$ cat src/rtl/uc_arbiter_pq.sv
// Unit-clause arbiter: buffers memory unit literals, then broadcasts the smallest-magnitude
// literal among queue head and engine heads, dropping duplicates and flagging conflicts.
// Optional saturating statistics counters are enabled with `define UCA_STATS_EN.
module uc_arbiter_pq #(
  parameter int NUM_ENGINE = 4,
  parameter int VAR_MAX    = 127,
  parameter int Q_DEPTH    = 16,
  localparam int LIT_W     = $clog2(VAR_MAX+1)+1
) (
  input  logic                          clk,
  input  logic                          rst,
  input  logic                          clear,
  input  logic                          mem2uca_valid,
  output logic                          mem2uca_ready,
  input  logic signed [LIT_W-1:0]       mem2uca,
  input  logic                          mem2uca_done,
  input  logic [NUM_ENGINE*LIT_W-1:0]   eng2uca_min,
  input  logic [NUM_ENGINE-1:0]         eng2uca_valid,
  output logic [NUM_ENGINE-1:0]         uca2eng_pop,
  output logic signed [LIT_W-1:0]       uca2eng,
  output logic                          uca2eng_valid,
  input  logic [NUM_ENGINE-1:0]         uca2eng_full,
  output logic                          conflict,
  output logic [LIT_W-2:0]              conflict_var,
  output logic                          idle
`ifdef UCA_STATS_EN
  ,
  output logic [15:0]                   stat_bcast_cnt,
  output logic [15:0]                   stat_dup_cnt
`endif
);

  localparam int MAG_W = LIT_W-1;
  localparam int QA_W  = $clog2(Q_DEPTH);
  localparam int PTR_W = QA_W+1;

  typedef enum logic [1:0] {S_IDLE, S_LOAD, S_MERGE, S_CONFLICT} state_t;

  function automatic logic [MAG_W-1:0] mag_of(input logic signed [LIT_W-1:0] lit);
    logic signed [LIT_W-1:0] a;
    a = lit[LIT_W-1] ? -lit : lit;
    return a[MAG_W-1:0];
  endfunction

  state_t                  state_q, state_d;
  logic signed [LIT_W-1:0] q_mem [Q_DEPTH];
  logic [PTR_W-1:0]        q_wr_ptr_q, q_wr_ptr_d, q_rd_ptr_q, q_rd_ptr_d;
  logic [VAR_MAX:0]        assigned_q, assigned_d, value_q, value_d;
  logic signed [LIT_W-1:0] bcast_q, bcast_d;
  logic                    bcast_vld_q, bcast_vld_d;
  logic                    conflict_q, conflict_d;
  logic [MAG_W-1:0]        conflict_var_q, conflict_var_d;

  logic                    q_empty, q_full, q_push, q_pop, mem_xfer, stall, take;
  logic signed [LIT_W-1:0] q_head, eng_lit, win_lit;
  logic [MAG_W-1:0]        win_mag;
  logic                    win_vld, win_q;
  logic [NUM_ENGINE-1:0]   win_oh;
  logic                    is_zero, is_assigned, win_pol, new_bcast, dup, conf;

  assign q_empty  = (q_wr_ptr_q == q_rd_ptr_q);
  assign q_full   = (q_wr_ptr_q[QA_W] != q_rd_ptr_q[QA_W]) &&
                    (q_wr_ptr_q[QA_W-1:0] == q_rd_ptr_q[QA_W-1:0]);
  assign q_head   = q_mem[q_rd_ptr_q[QA_W-1:0]];

  assign mem2uca_ready = (state_q == S_LOAD) & ~q_full;
  assign mem_xfer      = mem2uca_valid & mem2uca_ready;
  // Zero literals complete the handshake but never occupy a queue slot.
  assign q_push        = mem_xfer & (mem2uca != '0);
  assign stall         = bcast_vld_q & (|uca2eng_full);

  // Strict less-than keeps the queue, then the lowest engine, on equal magnitudes.
  always_comb begin
    win_vld = 1'b0;
    win_lit = '0;
    win_mag = '0;
    win_q   = 1'b0;
    win_oh  = '0;
    eng_lit = '0;
    if (!q_empty) begin
      win_vld = 1'b1;
      win_lit = q_head;
      win_mag = mag_of(q_head);
      win_q   = 1'b1;
    end
    for (int i = 0; i < NUM_ENGINE; i++) begin
      eng_lit = eng2uca_min[i*LIT_W +: LIT_W];
      if (eng2uca_valid[i] && (!win_vld || (mag_of(eng_lit) < win_mag))) begin
        win_vld    = 1'b1;
        win_lit    = eng_lit;
        win_mag    = mag_of(eng_lit);
        win_q      = 1'b0;
        win_oh     = '0;
        win_oh[i]  = 1'b1;
      end
    end
  end

  assign take        = (state_q == S_MERGE) & ~stall & win_vld;
  assign uca2eng_pop = take ? win_oh : '0;
  assign q_pop       = take & win_q;

  assign is_zero     = (win_lit == '0);
  assign is_assigned = assigned_q[win_mag];
  assign win_pol     = ~win_lit[LIT_W-1];
  assign new_bcast   = take & ~is_zero & ~is_assigned;
  assign dup         = take & ~is_zero & is_assigned & (value_q[win_mag] == win_pol);
  assign conf        = take & ~is_zero & is_assigned & (value_q[win_mag] != win_pol);

  always_comb begin
    state_d        = state_q;
    q_wr_ptr_d     = q_wr_ptr_q + {{(PTR_W-1){1'b0}}, q_push};
    q_rd_ptr_d     = q_rd_ptr_q + {{(PTR_W-1){1'b0}}, q_pop};
    assigned_d     = assigned_q;
    value_d        = value_q;
    bcast_d        = bcast_q;
    bcast_vld_d    = 1'b0;
    conflict_d     = conflict_q;
    conflict_var_d = conflict_var_q;
    case (state_q)
      S_IDLE:  state_d = S_LOAD;
      S_LOAD:  if (mem2uca_done && !mem_xfer) state_d = S_MERGE;
      S_MERGE: if (conf) state_d = S_CONFLICT;
      default: state_d = state_q;
    endcase
    if (stall) begin
      bcast_vld_d = bcast_vld_q;
    end else if (new_bcast) begin
      bcast_d              = win_lit;
      bcast_vld_d          = 1'b1;
      assigned_d[win_mag]  = 1'b1;
      value_d[win_mag]     = win_pol;
    end
    if (conf) begin
      conflict_d     = 1'b1;
      conflict_var_d = win_mag;
    end
    if (clear) begin
      state_d        = S_IDLE;
      q_wr_ptr_d     = '0;
      q_rd_ptr_d     = '0;
      assigned_d     = '0;
      value_d        = '0;
      bcast_d        = '0;
      bcast_vld_d    = 1'b0;
      conflict_d     = 1'b0;
      conflict_var_d = '0;
    end
  end

  always_ff @(posedge clk or negedge rst) begin
    if (!rst) begin
      state_q        <= S_IDLE;
      q_wr_ptr_q     <= '0;
      q_rd_ptr_q     <= '0;
      assigned_q     <= '0;
      value_q        <= '0;
      bcast_q        <= '0;
      bcast_vld_q    <= 1'b0;
      conflict_q     <= 1'b0;
      conflict_var_q <= '0;
    end else begin
      state_q        <= state_d;
      q_wr_ptr_q     <= q_wr_ptr_d;
      q_rd_ptr_q     <= q_rd_ptr_d;
      assigned_q     <= assigned_d;
      value_q        <= value_d;
      bcast_q        <= bcast_d;
      bcast_vld_q    <= bcast_vld_d;
      conflict_q     <= conflict_d;
      conflict_var_q <= conflict_var_d;
    end
  end

  always_ff @(posedge clk) begin
    if (q_push) q_mem[q_wr_ptr_q[QA_W-1:0]] <= mem2uca;
  end

  assign uca2eng       = bcast_q;
  assign uca2eng_valid = bcast_vld_q;
  assign conflict      = conflict_q;
  assign conflict_var  = conflict_var_q;
  assign idle          = (state_q == S_MERGE) & q_empty & ~(|eng2uca_valid) & ~bcast_vld_q;

`ifdef UCA_STATS_EN
  logic [15:0] bcast_cnt_q, bcast_cnt_d, dup_cnt_q, dup_cnt_d;

  always_comb begin
    bcast_cnt_d = bcast_cnt_q;
    dup_cnt_d   = dup_cnt_q;
    if (new_bcast && !stall && bcast_cnt_q != 16'hFFFF) bcast_cnt_d = bcast_cnt_q + 16'd1;
    if (dup && dup_cnt_q != 16'hFFFF) dup_cnt_d = dup_cnt_q + 16'd1;
    if (clear) begin
      bcast_cnt_d = '0;
      dup_cnt_d   = '0;
    end
  end

  always_ff @(posedge clk or negedge rst) begin
    if (!rst) begin
      bcast_cnt_q <= '0;
      dup_cnt_q   <= '0;
    end else begin
      bcast_cnt_q <= bcast_cnt_d;
      dup_cnt_q   <= dup_cnt_d;
    end
  end

  assign stat_bcast_cnt = bcast_cnt_q;
  assign stat_dup_cnt   = dup_cnt_q;
`endif

endmodule

$ cat config.mk
export PLATFORM = ihp-sg13g2
export DESIGN_NAME = uc_arbiter_pq
export DESIGN_NICKNAME = d
export VERILOG_FILES = /design/src/rtl/uc_arbiter_pq.sv
export SDC_FILE = /design/constraint.sdc
export NUM_CORES = 1
export LEC_CHECK = 0
export BUFFER_PORTS_ARGS = -buffer_cell sg13g2_buf_2
export CAP_MARGIN = 20
export CORE_MARGIN = 35
export CORE_UTILIZATION = 50
export CTS_CLUSTER_SIZE = 6
export DETAILED_ROUTE_END_ITERATION = 6
export PLACE_DENSITY = 0.68
export SLEW_MARGIN = 10
export SYNTH_ARGS = -nofsm -noshare
export SYNTH_HDL_FRONTEND = slang
export SYNTH_SLANG_ARGS = --single-unit
$ cat constraint.sdc
create_clock -name clk -period 6.1 [get_ports clk]
set_input_delay 0.915 -clock clk [delete_from_list [all_inputs] [get_ports clk]]
set_output_delay 0.915 -clock clk [all_outputs]
set_load 0.02 [all_outputs]
Word level (Yosys, flattened, before mapping)
Memories as Yosys holds them, arrays and structs flattened.
Index checks and enable logic that the tools add are counted.
W data, S select, Z words.
{"block": "classes", "n_addsub": 7, "magnitude_cmp": 6, "eq_ne": 9, "muxes": 60, "bitwise_logic": 22, "n_reduce_logical": 25}
{"operator": "$mux W128", "count": 6}
{"operator": "$bwmux W128", "count": 1}
{"operator": "$or A128 B128 Y128", "count": 1}
{"operator": "$mux W7", "count": 12}
{"operator": "$mux W8", "count": 8}
{"operator": "$neg A7 Y7", "count": 5}
{"operator": "$lt A7 B7 Y1", "count": 4}
{"operator": "$mux W1", "count": 20}
{"operator": "$mux W4", "count": 4}
{"operator": "$and A1 B1 Y1", "count": 14}
{"operator": "$bmux W1 S7", "count": 2}
{"operator": "$add A5 B1 Y5", "count": 2}
{"operator": "$mux W5", "count": 2}
{"operator": "$logic_not A8 Y1", "count": 1}
{"operator": "$lt A7 B8 Y1 const B", "count": 1}
{"operator": "$reduce_bool A8 Y1", "count": 1}
{"operator": "$reduce_or A4 Y1", "count": 2}
{"operator": "$demux W1 S7", "count": 1}
{"operator": "$ge A7 B1 Y1 const B", "count": 1}
{"operator": "$logic_and A1 B1 Y1", "count": 7}
{"operator": "$not A1 Y1", "count": 7}
{"operator": "$mux W2", "count": 3}
{"operator": "$pmux W2 S3", "count": 1}
{"operator": "$eq A5 B5 Y1", "count": 1}
{"operator": "14 further kinds", "count": 22}
{"block": "word_totals", "regBits": 285, "ram_bits": 128, "in_bits": 53, "out_inout_bits": 23, "word_cells": 139, "n_memories": 1}
{"name": "q_mem", "depth": 16, "width": 8, "read_ports": 1, "rd_ports_with_merged_regs": 0, "wr": 1, "line_no": "46", "source": "logic signed [LIT_W-1:0] q_mem [Q_DEPTH];"}

Longest topological paths before layout
Gate-level depths: netlist of the first run.
An unclocked memory read counts as a cell.
{"block": "depth", "depth_word": 28, "mapped_depth": 45, "mapped_depth_nobuf": 26}

Worst setup path after synthesis of the first run
No wires, ideal clock.
{"block": "synth_path", "path_kind": "in2reg", "from": "input eng2uca_min[0]", "to": "register value_q[112]", "setup_time_ps": 118, "arrival_time_ps": 5594, "t_required_ps": 5982, "slack_ps": 388, "cell_stages": 39, "n_path_buf": 14, "path_cell_list": "buf_2 -> or4_1 -> buf_1 -> o21ai_1 -> xnor2_1 -> nand3_1 -> a22oi_1 -> a221oi_1 -> and3_1 -> buf_2 -> a221oi_1 -> buf_8 -> mux2_1 -> and2_1 -> a221oi_1 -> buf_2 -> mux2_2 -> a221oi_1 -> (+3 left out) -> and4_1 -> buf_8 -> o21ai_1 -> buf_8 -> a22oi_1 -> buf_8 -> mux4_1 -> nand3_1 -> nand4_1 -> nor4_2 -> and4_1 -> buf_2 -> and3_2 -> buf_16 -> buf_16 -> buf_16 -> nand3_1 -> mux2_1"}
{"block": "synth_via", "elab_chain_len": 26, "word_cells_on_any_way": 49, "classes_between": "add/sub: 1; order compare: 6; mux: 21; bitwise: 6; reduce/logical: 15"}
{"item": "start, declared", "line_no": "17", "source": "input logic [NUM_ENGINE*LIT_W-1:0] eng2uca_min,"}
{"item": "$neg A7 Y7", "line_no": "41", "source": "a = lit[LIT_W-1] ? -lit : lit;"}
{"item": "$mux W7", "line_no": "41"}
{"item": "$lt A7 B7 Y1", "line_no": "88", "source": "if (eng2uca_valid[i] && (!win_vld || (mag_of(eng_lit) < win_mag))) begin"}
{"item": "$logic_or A1 B1 Y1", "line_no": "88"}
{"item": "$logic_and A1 B1 Y1", "line_no": "88"}
{"item": "$mux W7 or $mux W1 (tied branches)", "line_no": "88"}
{"item": "$lt A7 B7 Y1 or $logic_not A1 Y1 (tied branches)", "line_no": "88"}
{"item": "$logic_or A1 B1 Y1", "line_no": "88"}
{"item": "(+10 left out)"}
{"item": "$lt A7 B8 Y1 (implied by the code) or $ge A7 B1 Y1 (tied branches)", "line_no": "132", "source": "value_d[win_mag] = win_pol;"}
{"item": "$logic_and A1 B1 Y1 (implied by the code)", "line_no": "132"}
{"item": "$mux W1 (implied by the code)", "line_no": "132"}
{"item": "$demux W1 S7", "line_no": "132"}
{"item": "$bwmux W128", "line_no": "132"}
{"item": "$mux W128", "line_no": "128", "source": "end else if (new_bcast) begin"}
{"item": "$mux W128", "line_no": "126", "source": "if (stall) begin"}
{"item": "$mux W128", "line_no": "138", "source": "if (clear) begin"}
{"item": "end signal, assigned", "line_no": "167", "source": "value_q <= value_d;"}
{"item": "end, declared", "line_no": "48", "source": "logic [VAR_MAX:0] assigned_q, assigned_d, value_q, value_d;"}
Several ways; a longest one is shown, not always the timed one. The select of a mux whose other input is x is not followed.
A chain may end at the register's enable or synchronous reset.

Worst setup path after layout of the first run
{"block": "layout_path", "from": "register q_rd_ptr_q[2]", "to": "register value_q[113]"}
{"block": "layout_via", "elab_chain_len": 28, "word_cells_on_any_way": 54, "classes_between": "add/sub: 1; order compare: 6; eq/ne: 1; mux: 24; bitwise: 6; reduce/logical: 15; memory: 1"}
{"item": "start, declared", "line_no": "47", "source": "logic [PTR_W-1:0] q_wr_ptr_q, q_wr_ptr_d, q_rd_ptr_q, q_rd_ptr_d;"}
{"item": "start signal, assigned", "line_no": "165", "source": "q_rd_ptr_q <= q_rd_ptr_d;"}
{"item": "$mem_v2 Z16 W8"}
{"item": "$neg A7 Y7", "line_no": "41"}
{"item": "$mux W7", "line_no": "41"}
{"item": "$mux W7", "line_no": "80", "source": "if (!q_empty) begin"}
{"item": "$lt A7 B7 Y1", "line_no": "88"}
{"item": "$logic_or A1 B1 Y1", "line_no": "88"}
{"item": "$logic_and A1 B1 Y1", "line_no": "88"}
{"item": "$mux W7 or $mux W1 (tied branches)", "line_no": "88"}
{"item": "(+12 left out)"}
{"item": "$lt A7 B8 Y1 (implied by the code) or $ge A7 B1 Y1 (tied branches)", "line_no": "132"}
{"item": "$logic_and A1 B1 Y1 (implied by the code)", "line_no": "132"}
{"item": "$mux W1 (implied by the code)", "line_no": "132"}
{"item": "$demux W1 S7", "line_no": "132"}
{"item": "$bwmux W128", "line_no": "132"}
{"item": "$mux W128", "line_no": "128"}
{"item": "$mux W128", "line_no": "126"}
{"item": "$mux W128", "line_no": "138"}
Several ways; a longest one is shown, not always the timed one. The select of a mux whose other input is x is not followed.

==> impl_metrics.prom, run 1 <==
# TYPE chip_impl_metric gauge
chip_impl_metric{name="route.detailed.drc",unit=""} 0
chip_impl_metric{name="timing.slew.headroom",unit="%"} 57.2
chip_impl_metric{name="post_cts_hold_buffer_count",unit=""} 0
chip_impl_metric{name="chipHeight",unit="um"} 374
chip_impl_metric{name="detail_route.wirelength",unit="mm"} 111
chip_impl_metric{name="power.static_leakage",unit="nW"} 2710
chip_impl_info{name="critical-path-slowest-cell",value="sg13g2_mux4_1"} 1
chip_impl_metric{name="combinationalPowerShare",unit="%"} 28.8
chip_impl_info{name="tritoncts",value="done"} 1
chip_impl_metric{name="grt_pass1_wl",unit="mm"} 165
chip_impl_info{name="hold_class",value="reg -> reg"} 1
chip_impl_metric{name="total_switching_power",unit="mW"} 2.70
chip_impl_info{name="timing.setup.critical_path_class",value="reg -> reg"} 1
chip_impl_metric{name="clk_pin_slew",unit="ns"} 0.02
chip_impl_metric{name="hold_path_depth",unit=""} 2
chip_impl_info{name="critPathMostFrequentCell",value="sg13g2_buf_2"} 1
chip_impl_metric{name="report.power.total",unit="mW"} 9.99
chip_impl_metric{name="fp.dieW",unit="um"} 374
chip_impl_info{name="failed_checks",value="fanout limit"} 1
chip_impl_metric{name="worst_ep_required_time",unit="ns"} 6.31
chip_impl_metric{name="fanout_violations",unit=""} 1
chip_impl_metric{name="synth_seq_cells",unit=""} 413
chip_impl_metric{name="worst-path-max-fanout",unit=""} 8
chip_impl_metric{name="ioPinCount",unit=""} 76
chip_impl_info{name="startpoint_type",value="flip-flop"} 1
chip_impl_info{name="synthTopCellsByCount",value="sg13g2_dfrbpq_1 (413), sg13g2_mux2_1 (354), sg13g2_a21oi_1 (212), sg13g2_nand3_1 (187), sg13g2_buf_1 (174)"} 1
chip_impl_info{name="min_to",value="assigned_q[60]"} 1
chip_impl_metric{name="hpwl",unit="mm"} 85.2
chip_impl_metric{name="regToRegSetupSlack",unit="ns"} 0.21
chip_impl_metric{name="clockBufferDepth",unit=""} 3
chip_impl_metric{name="via_count_of_the_first_global_routing_pass",unit=""} 21900
chip_impl_metric{name="critical-path-max-stage-delay",unit="ns"} 0.25
chip_impl_info{name="postSynth.topFlopCell",value="sg13g2_dfrbpq_1"} 1
chip_impl_metric{name="gp_congestion",unit=""} 0.511
chip_impl_info{name="cts_root_buffer",value="sg13g2_buf_16"} 1
chip_impl_metric{name="core_area",unit="um^2"} 90700
chip_impl_metric{name="tapCellCount",unit=""} 0
chip_impl_metric{name="p_seq_share",unit="%"} 38.4
chip_impl_metric{name="p_clk_share",unit="%"} 32.8
chip_impl_info{name="synth.area.top_cells",value="sg13g2_dfrbpq_1 (44%), sg13g2_mux2_1 (14%), sg13g2_a21oi_1 (4.2%), sg13g2_nand3_1 (3.7%), sg13g2_mux4_1 (3.6%)"} 1
chip_impl_metric{name="avgViaCountPerCell",unit=""} 6.96
chip_impl_metric{name="timing.critical_path.buf_inv",unit=""} 13
chip_impl_info{name="worstSetupEndpointType",value="flip-flop"} 1
chip_impl_metric{name="cp_data_arrival_time",unit="ns"} 6.10
chip_impl_metric{name="initialDrtViolationCount",unit=""} 1442
chip_impl_info{name="synthMostInstantiatedCell",value="sg13g2_dfrbpq_1"} 1
chip_impl_metric{name="max_clock_freq",unit="GHz"} 0.170
chip_impl_metric{name="cts_sinks",unit=""} 413
chip_impl_metric{name="post_synth_num_cell_types",unit=""} 40
chip_impl_info{name="outcome",value="complete, but fails checks"} 1
chip_impl_info{name="worstReg2RegStart",value="q_rd_ptr_q[2]"} 1
chip_impl_info{name="reg2reg_to",value="value_q[113]"} 1
chip_impl_metric{name="cell_internal_pwr",unit="mW"} 7.28
chip_impl_metric{name="cts_buffers",unit=""} 86
chip_impl_metric{name="clkLatencyLatePin",unit="ns"} 0.33
chip_impl_metric{name="finalCritPeriodShare",unit="%"} 96.6
chip_impl_metric{name="antenna_cells",unit=""} 0
chip_impl_metric{name="yosysTopAreaCellShare",unit="%"} 43.8
chip_impl_metric{name="rr_worst_depth",unit=""} 39
chip_impl_info{name="cpLargestDelayFamily",value="simple AND/OR/NAND/NOR gates"} 1
chip_impl_metric{name="cellPowerDensity",unit="nW/um^2"} 187
chip_impl_metric{name="avgSynthCellArea",unit="um^2"} 17.4
chip_impl_metric{name="cap_violations",unit=""} 0
chip_impl_metric{name="seq_area_frac_synth",unit="%"} 43.8
chip_impl_metric{name="drv_slew",unit=""} 0
chip_impl_metric{name="num_rows",unit=""} 79
chip_impl_metric{name="grt_antenna_before_repair",unit=""} 0
chip_impl_info{name="worstHoldStart",value="assigned_q[60]"} 1
chip_impl_info{name="netlist.top_cell.by_area",value="sg13g2_dfrbpq_1"} 1
chip_impl_metric{name="overflow",unit=""} 0
chip_impl_metric{name="timing_hold_violations_final",unit=""} 0
chip_impl_metric{name="design.die.area",unit="um^2"} 140000
chip_impl_metric{name="pin_count_of_the_biggest_net_entering_global_routing",unit=""} 17
chip_impl_metric{name="worst_pin_slew",unit="ns"} 1.07
chip_impl_metric{name="place.detailed.instances",unit=""} 3004
chip_impl_metric{name="layoutNonFillerInstCount",unit=""} 3152
chip_impl_metric{name="grtUsageTotal",unit="%"} 10.1
chip_impl_metric{name="dr_total_vias",unit=""} 21930
chip_impl_metric{name="timing.clock.skew",unit="ns"} 0.0106
chip_impl_metric{name="layout-drive-gt1-share",unit="%"} 11.1
chip_impl_metric{name="routedWlPerCell",unit="um"} 35.3
chip_impl_metric{name="syn_inst",unit=""} 2657
chip_impl_metric{name="area.growth.synth_to_final",unit="%"} 15.5
chip_impl_metric{name="setup_viol_count_final",unit=""} 0
chip_impl_metric{name="switching_share",unit="%"} 27.1
chip_impl_metric{name="vdd.ir_drop.worst",unit="mV"} 3.23
chip_impl_metric{name="initial_utilization",unit="%"} 50.9
chip_impl_metric{name="detailedRoute.firstPassIterationCount",unit=""} 5
chip_impl_metric{name="yosysWarnings",unit=""} 1
chip_impl_metric{name="post-route-min-period",unit="ns"} 5.89
chip_impl_metric{name="port_buffer_count",unit=""} 75
chip_impl_metric{name="finalNetCount",unit=""} 3195
chip_impl_metric{name="antenna_nets_post_route",unit=""} 0
chip_impl_metric{name="total_number_of_h_tree_levels",unit=""} 4
chip_impl_metric{name="synthesis.area",unit="um^2"} 46200
flip-flops by register name, indices dropped and copies added (netlist names), 2 cells and up:
register      cells
assigned_q      128
q_wr_ptr_q        5
q_mem           128
state_q           2
value_q         128
q_rd_ptr_q        5
uca2eng           8
conflict_var      7
through the flow:
step	hold slack (ns)	setup WS, ns	utilization (%)	TNS, ns	cell area (um^2)
2_1_floorplan	0.270	0.388	-	0	47100
3_3_place_gp	0.280	-0.116	53.1	-10.89	48200
3_5_place_dp	0.285	-0.230	53.1	-34.14	48200
4_1_cts	0.292	0.0183	58.1	0	52700
5_1_grt	0.307	-0.0874	58.8	-4.83	53400
6_report	0.290	0.207	58.8	0	53400
worst reg2reg max path: cells and delay by family, from the launching register on:
kind	cells	stage delay [ns]
AOI/OAI and AO/OA	6	0.88
xor gates and xnor gates	1	0.17
buffers and inverters	13	1.52
DFF	1	0.23
muxes	6	1.17
and+or+nand+nor	13	1.82
power groups by stage:
| stage | logic (mW) | clock network (mW) | registers [mW] |
|---|---|---|---|
| after global placement | 2.64 | 0 | 3.86 |
| after detailed placement | 2.67 | 0 | 3.86 |
| after CTS | 2.69 | 3.28 | 3.84 |
| after floorplan | 1.84 | 0 | 3.85 |
| final | 2.88 | 3.27 | 3.84 |
| after global routing | 3.05 | 3.39 | 3.84 |
cell usage in the layout, fill, tap and decap left out, types with 5 or more instances in the layout:
master,synthesis,routed
sg13g2_a21o_1,27,24
sg13g2_a21oi_1,212,206
sg13g2_a21oi_2,1,7
sg13g2_a221oi_1,69,69
sg13g2_a22oi_1,52,52
sg13g2_and2_1,45,45
sg13g2_and3_1,6,5
sg13g2_and4_1,15,15
sg13g2_buf_1,174,375
sg13g2_buf_16,11,100
sg13g2_buf_2,49,139
sg13g2_buf_4,42,26
sg13g2_buf_8,36,39
sg13g2_dfrbpq_1,413,409
sg13g2_inv_1,167,168
sg13g2_mux2_1,354,352
sg13g2_mux2_2,5,7
sg13g2_mux4_1,44,44
sg13g2_nand2_1,114,109
sg13g2_nand2_2,3,8
sg13g2_nand2b_1,47,47
sg13g2_nand3_1,187,187
sg13g2_nand3b_1,10,10
sg13g2_nand4_1,21,21
sg13g2_nor2_1,107,105
sg13g2_nor2_2,4,6
sg13g2_nor2b_1,150,150
sg13g2_nor3_1,58,57
sg13g2_nor4_1,27,26
sg13g2_o21ai_1,114,114
sg13g2_or2_1,14,14
sg13g2_or3_1,7,7
sg13g2_or4_1,5,5
sg13g2_tiehi,1,128
sg13g2_xnor2_1,34,34
sg13g2_xor2_1,24,24
kinds of logic after synthesis:
family,Yosys count,synth area share [%]
and+or+nand+nor,828,16.2
other,1,0.0157
DFF,413,43.8
buffers and inverters,479,9.90
muxes,403,17.7
xor gates and xnor gates,58,1.82
AOI/OAI and AO/OA,475,10.6
area by class of cell:
cell class / count / area (um^2)
Sequential cell: 413 / 20200
Tie cell: 128 / 929
Inverter: 167 / 909
Fill cell: 4602 / 37400
Clock buffer: 97 / 4400
Clock inverter: 1 / 5.44
Timing Repair Buffer: 582 / 5420
Multi-Input combinational cell: 1764 / 21500
routing by layer:
metal / routed length, um / GRT usage, % / vias up / share of wire, %
Metal4: 6730 / 0.511 / 23 / 6.0
Metal2: 53600 / 23.8 / 10420 / 48
Metal3: 50700 / 16.9 / 985 / 46
Metal1: - / - / 10502 / -
Metal5: 270 / 0 / - / 0.24
worst max path at each step:
stage | start | to | slack (ns) | depth (start not counted)
2_1_floorplan | eng2uca_min[0] | value_q[112] | 0.39 | 39
3_3_place_gp | eng2uca_min[0] | value_q[39] | -0.12 | 34
3_5_place_dp | eng2uca_min[0] | value_q[33] | -0.23 | 34
4_1_cts | q_rd_ptr_q[2] | value_q[33] | 0.02 | 36
5_1_grt | q_rd_ptr_q[2] | value_q[127] | -0.09 | 40
6_report | q_rd_ptr_q[2] | value_q[113] | 0.21 | 39
timing repair:
item | in CTS | in global routing
pin swaps | 5 | 42
resized for setup | 7 | 69
gates cloned | 0 | 0
setup buffers | 5 | 45
setup endpoints to repair | 231 | 277
endpoints found under the hold margin | 0 | 0
Note: power is estimated with default switching activity, not from simulation.
==> run 2, diff against run 1 <==
--- a/config.mk
+++ b/config.mk
@@ -11,6 +11,7 @@
 export CORE_UTILIZATION = 50
 export CTS_CLUSTER_SIZE = 6
 export DETAILED_ROUTE_END_ITERATION = 6
+export MAX_ROUTING_LAYER = Metal4
 export PLACE_DENSITY = 0.68
 export SLEW_MARGIN = 10
 export SYNTH_ARGS = -nofsm -noshare
==> run 2 against run 1 <==
The flow still finishes with violations (fanout limit). Clock skew up 0.0038 ns. Die area unchanged. Via count down 0.78%. Cell count grew 0.19%. Clock power about the same. Utilization increased by 0.070 points. Non-clock buffer count increased by 6. Design area rose by 0.12%. Maximum frequency fell by 0.42%. Register-to-register slack worse by 0.02 ns. Largest cell class unchanged.
==> impl_metrics.prom, run 2 (synthesized netlist as in run 1, its figures left out) <==
# TYPE chip_impl_metric gauge
chip_impl_info{name="cts_root_buffer",value="sg13g2_buf_16"} 1
chip_impl_metric{name="max_clock_freq",unit="GHz"} 0.169
chip_impl_metric{name="gp_congestion",unit=""} 0.633
chip_impl_metric{name="finalCritPeriodShare",unit="%"} 97.0
chip_impl_metric{name="pin_count_of_the_biggest_net_entering_global_routing",unit=""} 17
chip_impl_metric{name="detailedRoute.firstPassIterationCount",unit=""} 5
chip_impl_metric{name="tapCellCount",unit=""} 0
chip_impl_metric{name="route.metal4.wl",unit="mm"} 6.72
chip_impl_metric{name="cap_violations",unit=""} 0
chip_impl_info{name="layout_common_cells",value="sg13g2_dfrbpq_1 (409), sg13g2_buf_1 (378), sg13g2_mux2_1 (352)"} 1
chip_impl_metric{name="cellPowerDensity",unit="nW/um^2"} 187
chip_impl_metric{name="timing.clock.skew",unit="ns"} 0.0145
chip_impl_info{name="timing.setup.critical_path_class",value="reg -> reg"} 1
chip_impl_metric{name="timing.critical_path.buf_inv",unit=""} 14
chip_impl_metric{name="clk_pin_slew",unit="ns"} 0.02
chip_impl_metric{name="chipHeight",unit="um"} 374
chip_impl_metric{name="pre_cts_slack",unit="ns"} -0.230
chip_impl_metric{name="initialDrtViolationCount",unit=""} 1574
chip_impl_info{name="layout_commonest_cell",value="sg13g2_dfrbpq_1"} 1
chip_impl_metric{name="area.growth.synth_to_final",unit="%"} 15.7
chip_impl_metric{name="num_rows",unit=""} 79
chip_impl_info{name="worstSetupEndpointType",value="flip-flop"} 1
chip_impl_metric{name="cts_sinks",unit=""} 413
chip_impl_info{name="hold_class",value="reg -> reg"} 1
chip_impl_metric{name="cp_data_arrival_time",unit="ns"} 6.12
chip_impl_info{name="tritoncts",value="done"} 1
chip_impl_metric{name="grtUsageTotal",unit="%"} 14.0
chip_impl_metric{name="hpwl",unit="mm"} 85.2
chip_impl_metric{name="detailroute.wirelength.metal3",unit="mm"} 51.1
chip_impl_metric{name="route.detailed.drc",unit=""} 0
chip_impl_metric{name="worst-path-max-fanout",unit=""} 8
chip_impl_metric{name="fp.dieW",unit="um"} 374
chip_impl_metric{name="worst_pin_slew",unit="ns"} 0.999
chip_impl_info{name="cpLargestDelayFamily",value="buffers and inverters"} 1
chip_impl_metric{name="clkLatencyLatePin",unit="ns"} 0.34
chip_impl_metric{name="timing.slew.headroom",unit="%"} 60.2
chip_impl_metric{name="setup_viol_count_final",unit=""} 0
chip_impl_metric{name="cts_buffers",unit=""} 86
chip_impl_metric{name="clockBufferDepth",unit=""} 3
chip_impl_metric{name="fanout_violations",unit=""} 1
chip_impl_metric{name="power.static_leakage",unit="nW"} 2710
chip_impl_metric{name="routedWlPerCell",unit="um"} 35.3
chip_impl_metric{name="vdd.ir_drop.worst",unit="mV"} 4.53
chip_impl_metric{name="antenna_cells",unit=""} 0
chip_impl_info{name="failed_checks",value="fanout limit"} 1
chip_impl_metric{name="design.die.area",unit="um^2"} 140000
chip_impl_metric{name="overflow",unit=""} 0
chip_impl_metric{name="initial_utilization",unit="%"} 50.9
chip_impl_metric{name="timing_hold_violations_final",unit=""} 0
chip_impl_info{name="critPathMostFrequentCell",value="sg13g2_a221oi_1"} 1
chip_impl_info{name="critical-path-slowest-cell",value="sg13g2_a221oi_1"} 1
chip_impl_metric{name="detail_route.wirelength",unit="mm"} 111
chip_impl_metric{name="core_area",unit="um^2"} 90700
chip_impl_info{name="outcome",value="complete, but fails checks"} 1
chip_impl_metric{name="ioPinCount",unit=""} 76
chip_impl_metric{name="antenna_nets_post_route",unit=""} 0
chip_impl_info{name="startpoint_type",value="flip-flop"} 1
chip_impl_metric{name="post-route-min-period",unit="ns"} 5.92
chip_impl_metric{name="metal2Wirelength",unit="mm"} 53.7
chip_impl_metric{name="critical-path-max-stage-delay",unit="ns"} 0.28
chip_impl_metric{name="via_count_of_the_first_global_routing_pass",unit=""} 22050
chip_impl_metric{name="grt_pass1_wl",unit="mm"} 165
chip_impl_metric{name="total_number_of_h_tree_levels",unit=""} 4
chip_impl_metric{name="finalNetCount",unit=""} 3201
chip_impl_metric{name="report.power.total",unit="mW"} 10.0
chip_impl_metric{name="post_cts_hold_buffer_count",unit=""} 0
chip_impl_metric{name="fin_setup_tns",unit="ns"} 0
chip_impl_metric{name="layout-drive-gt1-share",unit="%"} 11.2
chip_impl_metric{name="avgViaCountPerCell",unit=""} 6.89
chip_impl_metric{name="port_buffer_count",unit=""} 75
chip_impl_metric{name="grt_antenna_before_repair",unit=""} 0
chip_impl_metric{name="drv_slew",unit=""} 0
chip_impl_metric{name="post-route-worst-setup-slack",unit="ns"} 0.182
chip_impl_metric{name="dr_total_vias",unit=""} 21758
chip_impl_metric{name="worst_ep_required_time",unit="ns"} 6.30
-- run 2: path summary, 6_finish.rpt --
check                                from              end  slack [ns]  depth (start not counted)
max                         q_rd_ptr_q[2]      value_q[58]        0.18                         39
min                        assigned_q[60]   assigned_q[60]        0.29                          2
max reg2reg                 q_rd_ptr_q[2]      value_q[58]        0.18                         39
min reg2reg                assigned_q[60]   assigned_q[60]        0.29                          2
max in group asynchronous             rst  conflict_var[2]        3.75                          7
min in group asynchronous             rst      value_q[31]        0.81                          1
-- run 2: final cells by class --
| type | instances | area, um^2 |
|---|---|---|
| Timing Repair Buffer | 588 | 5480 |
| Multi-Input combinational cell | 1764 | 21500 |
| Sequential cell | 413 | 20200 |
| Clock inverter | 1 | 5.44 |
| Clock buffer | 97 | 4400 |
| Inverter | 167 | 909 |
| Fill cell | 4587 | 37300 |
| Tie cell | 128 | 929 |
-- run 2: worst reg2reg max path, delay by kind of cell, from the launching register on --
kind | cells | stage delay [ns]
buffers and inverters | 14 | 1.65
AOI/OAI and AO/OA | 10 | 1.50
DFF | 1 | 0.23
xor gates and xnor gates | 1 | 0.15
and+or+nand+nor | 8 | 1.09
muxes | 6 | 1.16
-- run 2: through the flow --
| step | utilization, % | hold slack (ns) | std cells | instance area (um^2) |
|---|---|---|---|---|
| detailed placement | 53.1 | 0.285 | 3004 | 48200 |
| floorplan | - | 0.270 | 2784 | 47100 |
| global route | 58.9 | 0.307 | 3158 | 53400 |
| CTS | 58.1 | 0.292 | 3107 | 52700 |
| global placement | 53.1 | 0.280 | 3004 | 48200 |
| finish | 58.9 | 0.291 | 3158 | 53400 |
-- run 2: per-layer routing --
layer	vias up	part of all wire [%]	GRT usage, %
Metal5	-	0	-
Metal4	0	6.0	0.583
Metal3	950	46	16.9
Metal2	10305	48	23.8
Metal1	10503	-	-
-- run 2: what timing repair did --
item	in CTS	in global routing
setup endpoints to repair	231	277
cloned	0	0
gates resized for setup	7	69
pin swaps	5	41
setup buffers	5	51
hold endpoints to repair	0	0
-- run 2: power breakdown --
part / switching, mW / total (mW) / internal (mW)
combinational: 1.70 / 2.88 / 1.18
clock: 0.972 / 3.28 / 2.30
sequential: 0.0376 / 3.84 / 3.80
==> run 3, diff against run 2 <==
--- a/config.mk
+++ b/config.mk
@@ -13,6 +13,7 @@
 export DETAILED_ROUTE_END_ITERATION = 6
 export MAX_ROUTING_LAYER = Metal4
 export PLACE_DENSITY = 0.68
+export RECOVER_POWER = 100
 export SLEW_MARGIN = 10
 export SYNTH_ARGS = -nofsm -noshare
 export SYNTH_HDL_FRONTEND = slang
==> run 3 against run 2 <==
The run still ends with fanout limit unresolved. Design area about the same. Setup slack lost 0.010 ns. Combinational power about the same. Critical path type unchanged. Global-route usage is the same. Non-clock buffer count stayed put. Highest routed layer unchanged. Utilization about the same. Largest cell class unchanged. Power about the same. Sequential cell count is the same. Sequential power hardly changed. Critical path depth rose by 2. Critical endpoint is now value_q[113].
==> impl_metrics.prom, run 3 (synthesized netlist as in run 1, its figures left out) <==
# TYPE chip_impl_metric gauge
chip_impl_info{name="outcome",value="complete, but fails checks"} 1
chip_impl_info{name="failed_checks",value="fanout limit"} 1
chip_impl_info{name="timing.setup.critical_path_class",value="reg -> reg"} 1
chip_impl_metric{name="finalNetCount",unit=""} 3201
chip_impl_metric{name="hold-worst-slack",unit="ns"} 0.291
chip_impl_metric{name="clk_pin_slew",unit="ns"} 0.02
chip_impl_metric{name="fanout_violations",unit=""} 1
chip_impl_metric{name="initial_utilization",unit="%"} 50.9
chip_impl_info{name="hold_class",value="reg -> reg"} 1
chip_impl_metric{name="port_buffer_count",unit=""} 75
chip_impl_metric{name="timing.clock.skew",unit="ns"} 0.0137
chip_impl_metric{name="worst_ep_required_time",unit="ns"} 6.30
chip_impl_metric{name="grt_pass1_wl",unit="mm"} 165
chip_impl_metric{name="post-route-min-period",unit="ns"} 5.93
chip_impl_metric{name="routedWlPerCell",unit="um"} 35.3
chip_impl_metric{name="detailedRoute.firstPassIterationCount",unit=""} 5
chip_impl_metric{name="via_count_of_the_first_global_routing_pass",unit=""} 22050
chip_impl_metric{name="cp_data_arrival_time",unit="ns"} 6.13
chip_impl_metric{name="gp_congestion",unit=""} 0.633
chip_impl_info{name="tritoncts",value="done"} 1
chip_impl_metric{name="post-route-cell-area",unit="um^2"} 53400
chip_impl_metric{name="fill_cell_count",unit=""} 4594
chip_impl_metric{name="worst-path-max-fanout",unit=""} 8
chip_impl_metric{name="max_clock_freq",unit="GHz"} 0.169
chip_impl_metric{name="critical-path-max-stage-delay",unit="ns"} 0.23
chip_impl_metric{name="layout-drive-gt1-share",unit="%"} 10.5
chip_impl_metric{name="initialDrtViolationCount",unit=""} 1536
chip_impl_metric{name="cap_violations",unit=""} 0
chip_impl_metric{name="cts_buffers",unit=""} 86
chip_impl_metric{name="place.detailed.instances",unit=""} 3004
chip_impl_metric{name="cellPowerDensity",unit="nW/um^2"} 187
chip_impl_info{name="cts_root_buffer",value="sg13g2_buf_16"} 1
chip_impl_metric{name="finalCritPeriodShare",unit="%"} 97.2
chip_impl_info{name="startpoint_type",value="flip-flop"} 1
chip_impl_metric{name="tapCellCount",unit=""} 0
chip_impl_metric{name="avgViaCountPerCell",unit=""} 6.87
chip_impl_metric{name="chipHeight",unit="um"} 374
chip_impl_metric{name="design.die.area",unit="um^2"} 140000
chip_impl_metric{name="post_cts_hold_buffer_count",unit=""} 0
chip_impl_metric{name="core_area",unit="um^2"} 90700
chip_impl_metric{name="register_cell_area_after_layout",unit="um^2"} 20200
chip_impl_metric{name="grt_antenna_before_repair",unit=""} 0
chip_impl_metric{name="postPlaceCellArea",unit="um^2"} 48200
chip_impl_metric{name="vdd.ir_drop.worst",unit="mV"} 4.53
chip_impl_metric{name="clkLatencyLatePin",unit="ns"} 0.34
chip_impl_metric{name="overflow",unit=""} 0
chip_impl_metric{name="grtUsageTotal",unit="%"} 14.0
chip_impl_metric{name="metal2Wirelength",unit="mm"} 53.6
chip_impl_metric{name="route.detailed.drc",unit=""} 0
chip_impl_metric{name="antenna_nets_post_route",unit=""} 0
chip_impl_metric{name="power.static_leakage",unit="nW"} 2710
chip_impl_info{name="critical-path-slowest-cell",value="sg13g2_a221oi_1"} 1
chip_impl_metric{name="detailroute.wirelength.metal3",unit="mm"} 51.1
chip_impl_metric{name="area.growth.synth_to_final",unit="%"} 15.6
chip_impl_metric{name="detail_route.wirelength",unit="mm"} 111
chip_impl_metric{name="multi_input_area",unit="um^2"} 21500
chip_impl_info{name="layout_common_cells",value="sg13g2_dfrbpq_1 (409), sg13g2_buf_1 (398), sg13g2_mux2_1 (352)"} 1
chip_impl_metric{name="setup_viol_count_final",unit=""} 0
chip_impl_metric{name="timing_hold_violations_final",unit=""} 0
chip_impl_metric{name="pre_cts_slack",unit="ns"} -0.230
chip_impl_metric{name="clockBufferDepth",unit=""} 3
chip_impl_metric{name="total_number_of_h_tree_levels",unit=""} 4
chip_impl_info{name="layout_commonest_cell",value="sg13g2_dfrbpq_1"} 1
chip_impl_metric{name="num_rows",unit=""} 79
chip_impl_metric{name="ioPinCount",unit=""} 76
chip_impl_metric{name="report.power.total",unit="mW"} 9.99
chip_impl_metric{name="layoutNonFillerInstCount",unit=""} 3158
chip_impl_metric{name="drv_slew",unit=""} 0
chip_impl_info{name="worstSetupEndpointType",value="flip-flop"} 1
chip_impl_metric{name="cts_sinks",unit=""} 413
chip_impl_metric{name="fp.dieW",unit="um"} 374
chip_impl_metric{name="antenna_cells",unit=""} 0
chip_impl_metric{name="dr_total_vias",unit=""} 21697
chip_impl_metric{name="route.metal4.wl",unit="mm"} 6.72
chip_impl_metric{name="post-route-worst-setup-slack",unit="ns"} 0.172
chip_impl_metric{name="hpwl",unit="mm"} 85.2
chip_impl_metric{name="worst_pin_slew",unit="ns"} 0.982
chip_impl_metric{name="pin_count_of_the_biggest_net_entering_global_routing",unit=""} 17
chip_impl_metric{name="timing.slew.headroom",unit="%"} 60.8
[run 3: final timing paths]
path | startpoint | endpoint | slack, ns | cells after the start
worst max-delay path | q_rd_ptr_q[2] | value_q[113] | 0.17 | 41
worst min-delay path | assigned_q[42] | assigned_q[42] | 0.29 | 2
worst max register to register | q_rd_ptr_q[2] | value_q[113] | 0.17 | 41
worst min register to register | assigned_q[42] | assigned_q[42] | 0.29 | 2
max in group asynchronous | rst | conflict_var[2] | 3.67 | 7
min in group asynchronous | rst | value_q[31] | 0.89 | 1
[run 3: repair_timing]
action | in CTS | in global routing
gates cloned | 0 | 0
gates resized for setup | 7 | 69
setup buffers | 5 | 51
endpoints found under the setup margin | 231 | 277
pin swaps | 5 | 41
[run 3: stage by stage]
stage,utilization (%),setup TNS [ns]
floorplan,-,0
global placement,53.1,-10.89
detailed placement,53.1,-34.14
CTS,58.1,0
global route,58.9,-4.34
finish,58.9,0
[run 3: final cells by class]
| class | count | area share (%) |
|---|---|---|
| Clock buffer | 97 | 8.24 |
| Tie cell | 128 | 1.74 |
| Multi-Input combinational cell | 1764 | 40.2 |
| Sequential cell | 413 | 37.9 |
| Clock inverter | 1 | 0.0102 |
| Inverter | 167 | 1.70 |
| Timing Repair Buffer | 588 | 10.2 |
[run 3: worst max-delay path: cells and delay by family (launching register included)]
family	cells	cell delay [ns]
flops	1	0.22
compound gates	9	1.53
buf+inv	17	1.76
mux	5	0.88
simple gates	10	1.38
[run 3: layer usage]
| layer | vias up | global-route usage (%) | share of wire (%) |
|---|---|---|---|
| Metal5 | - | - | 0 |
| Metal4 | 0 | 0.583 | 6.0 |
| Metal3 | 945 | 16.9 | 46 |
| Metal2 | 10245 | 23.8 | 48 |
| Metal1 | 10507 | - | - |
[run 3: report_power, final]
group / internal, mW / total (mW) / switching (mW)
sequential: 3.80 / 3.84 / 0.0377
clock: 2.30 / 3.28 / 0.971
combinational: 1.18 / 2.88 / 1.70
total: 7.28 / 9.99 / 2.71
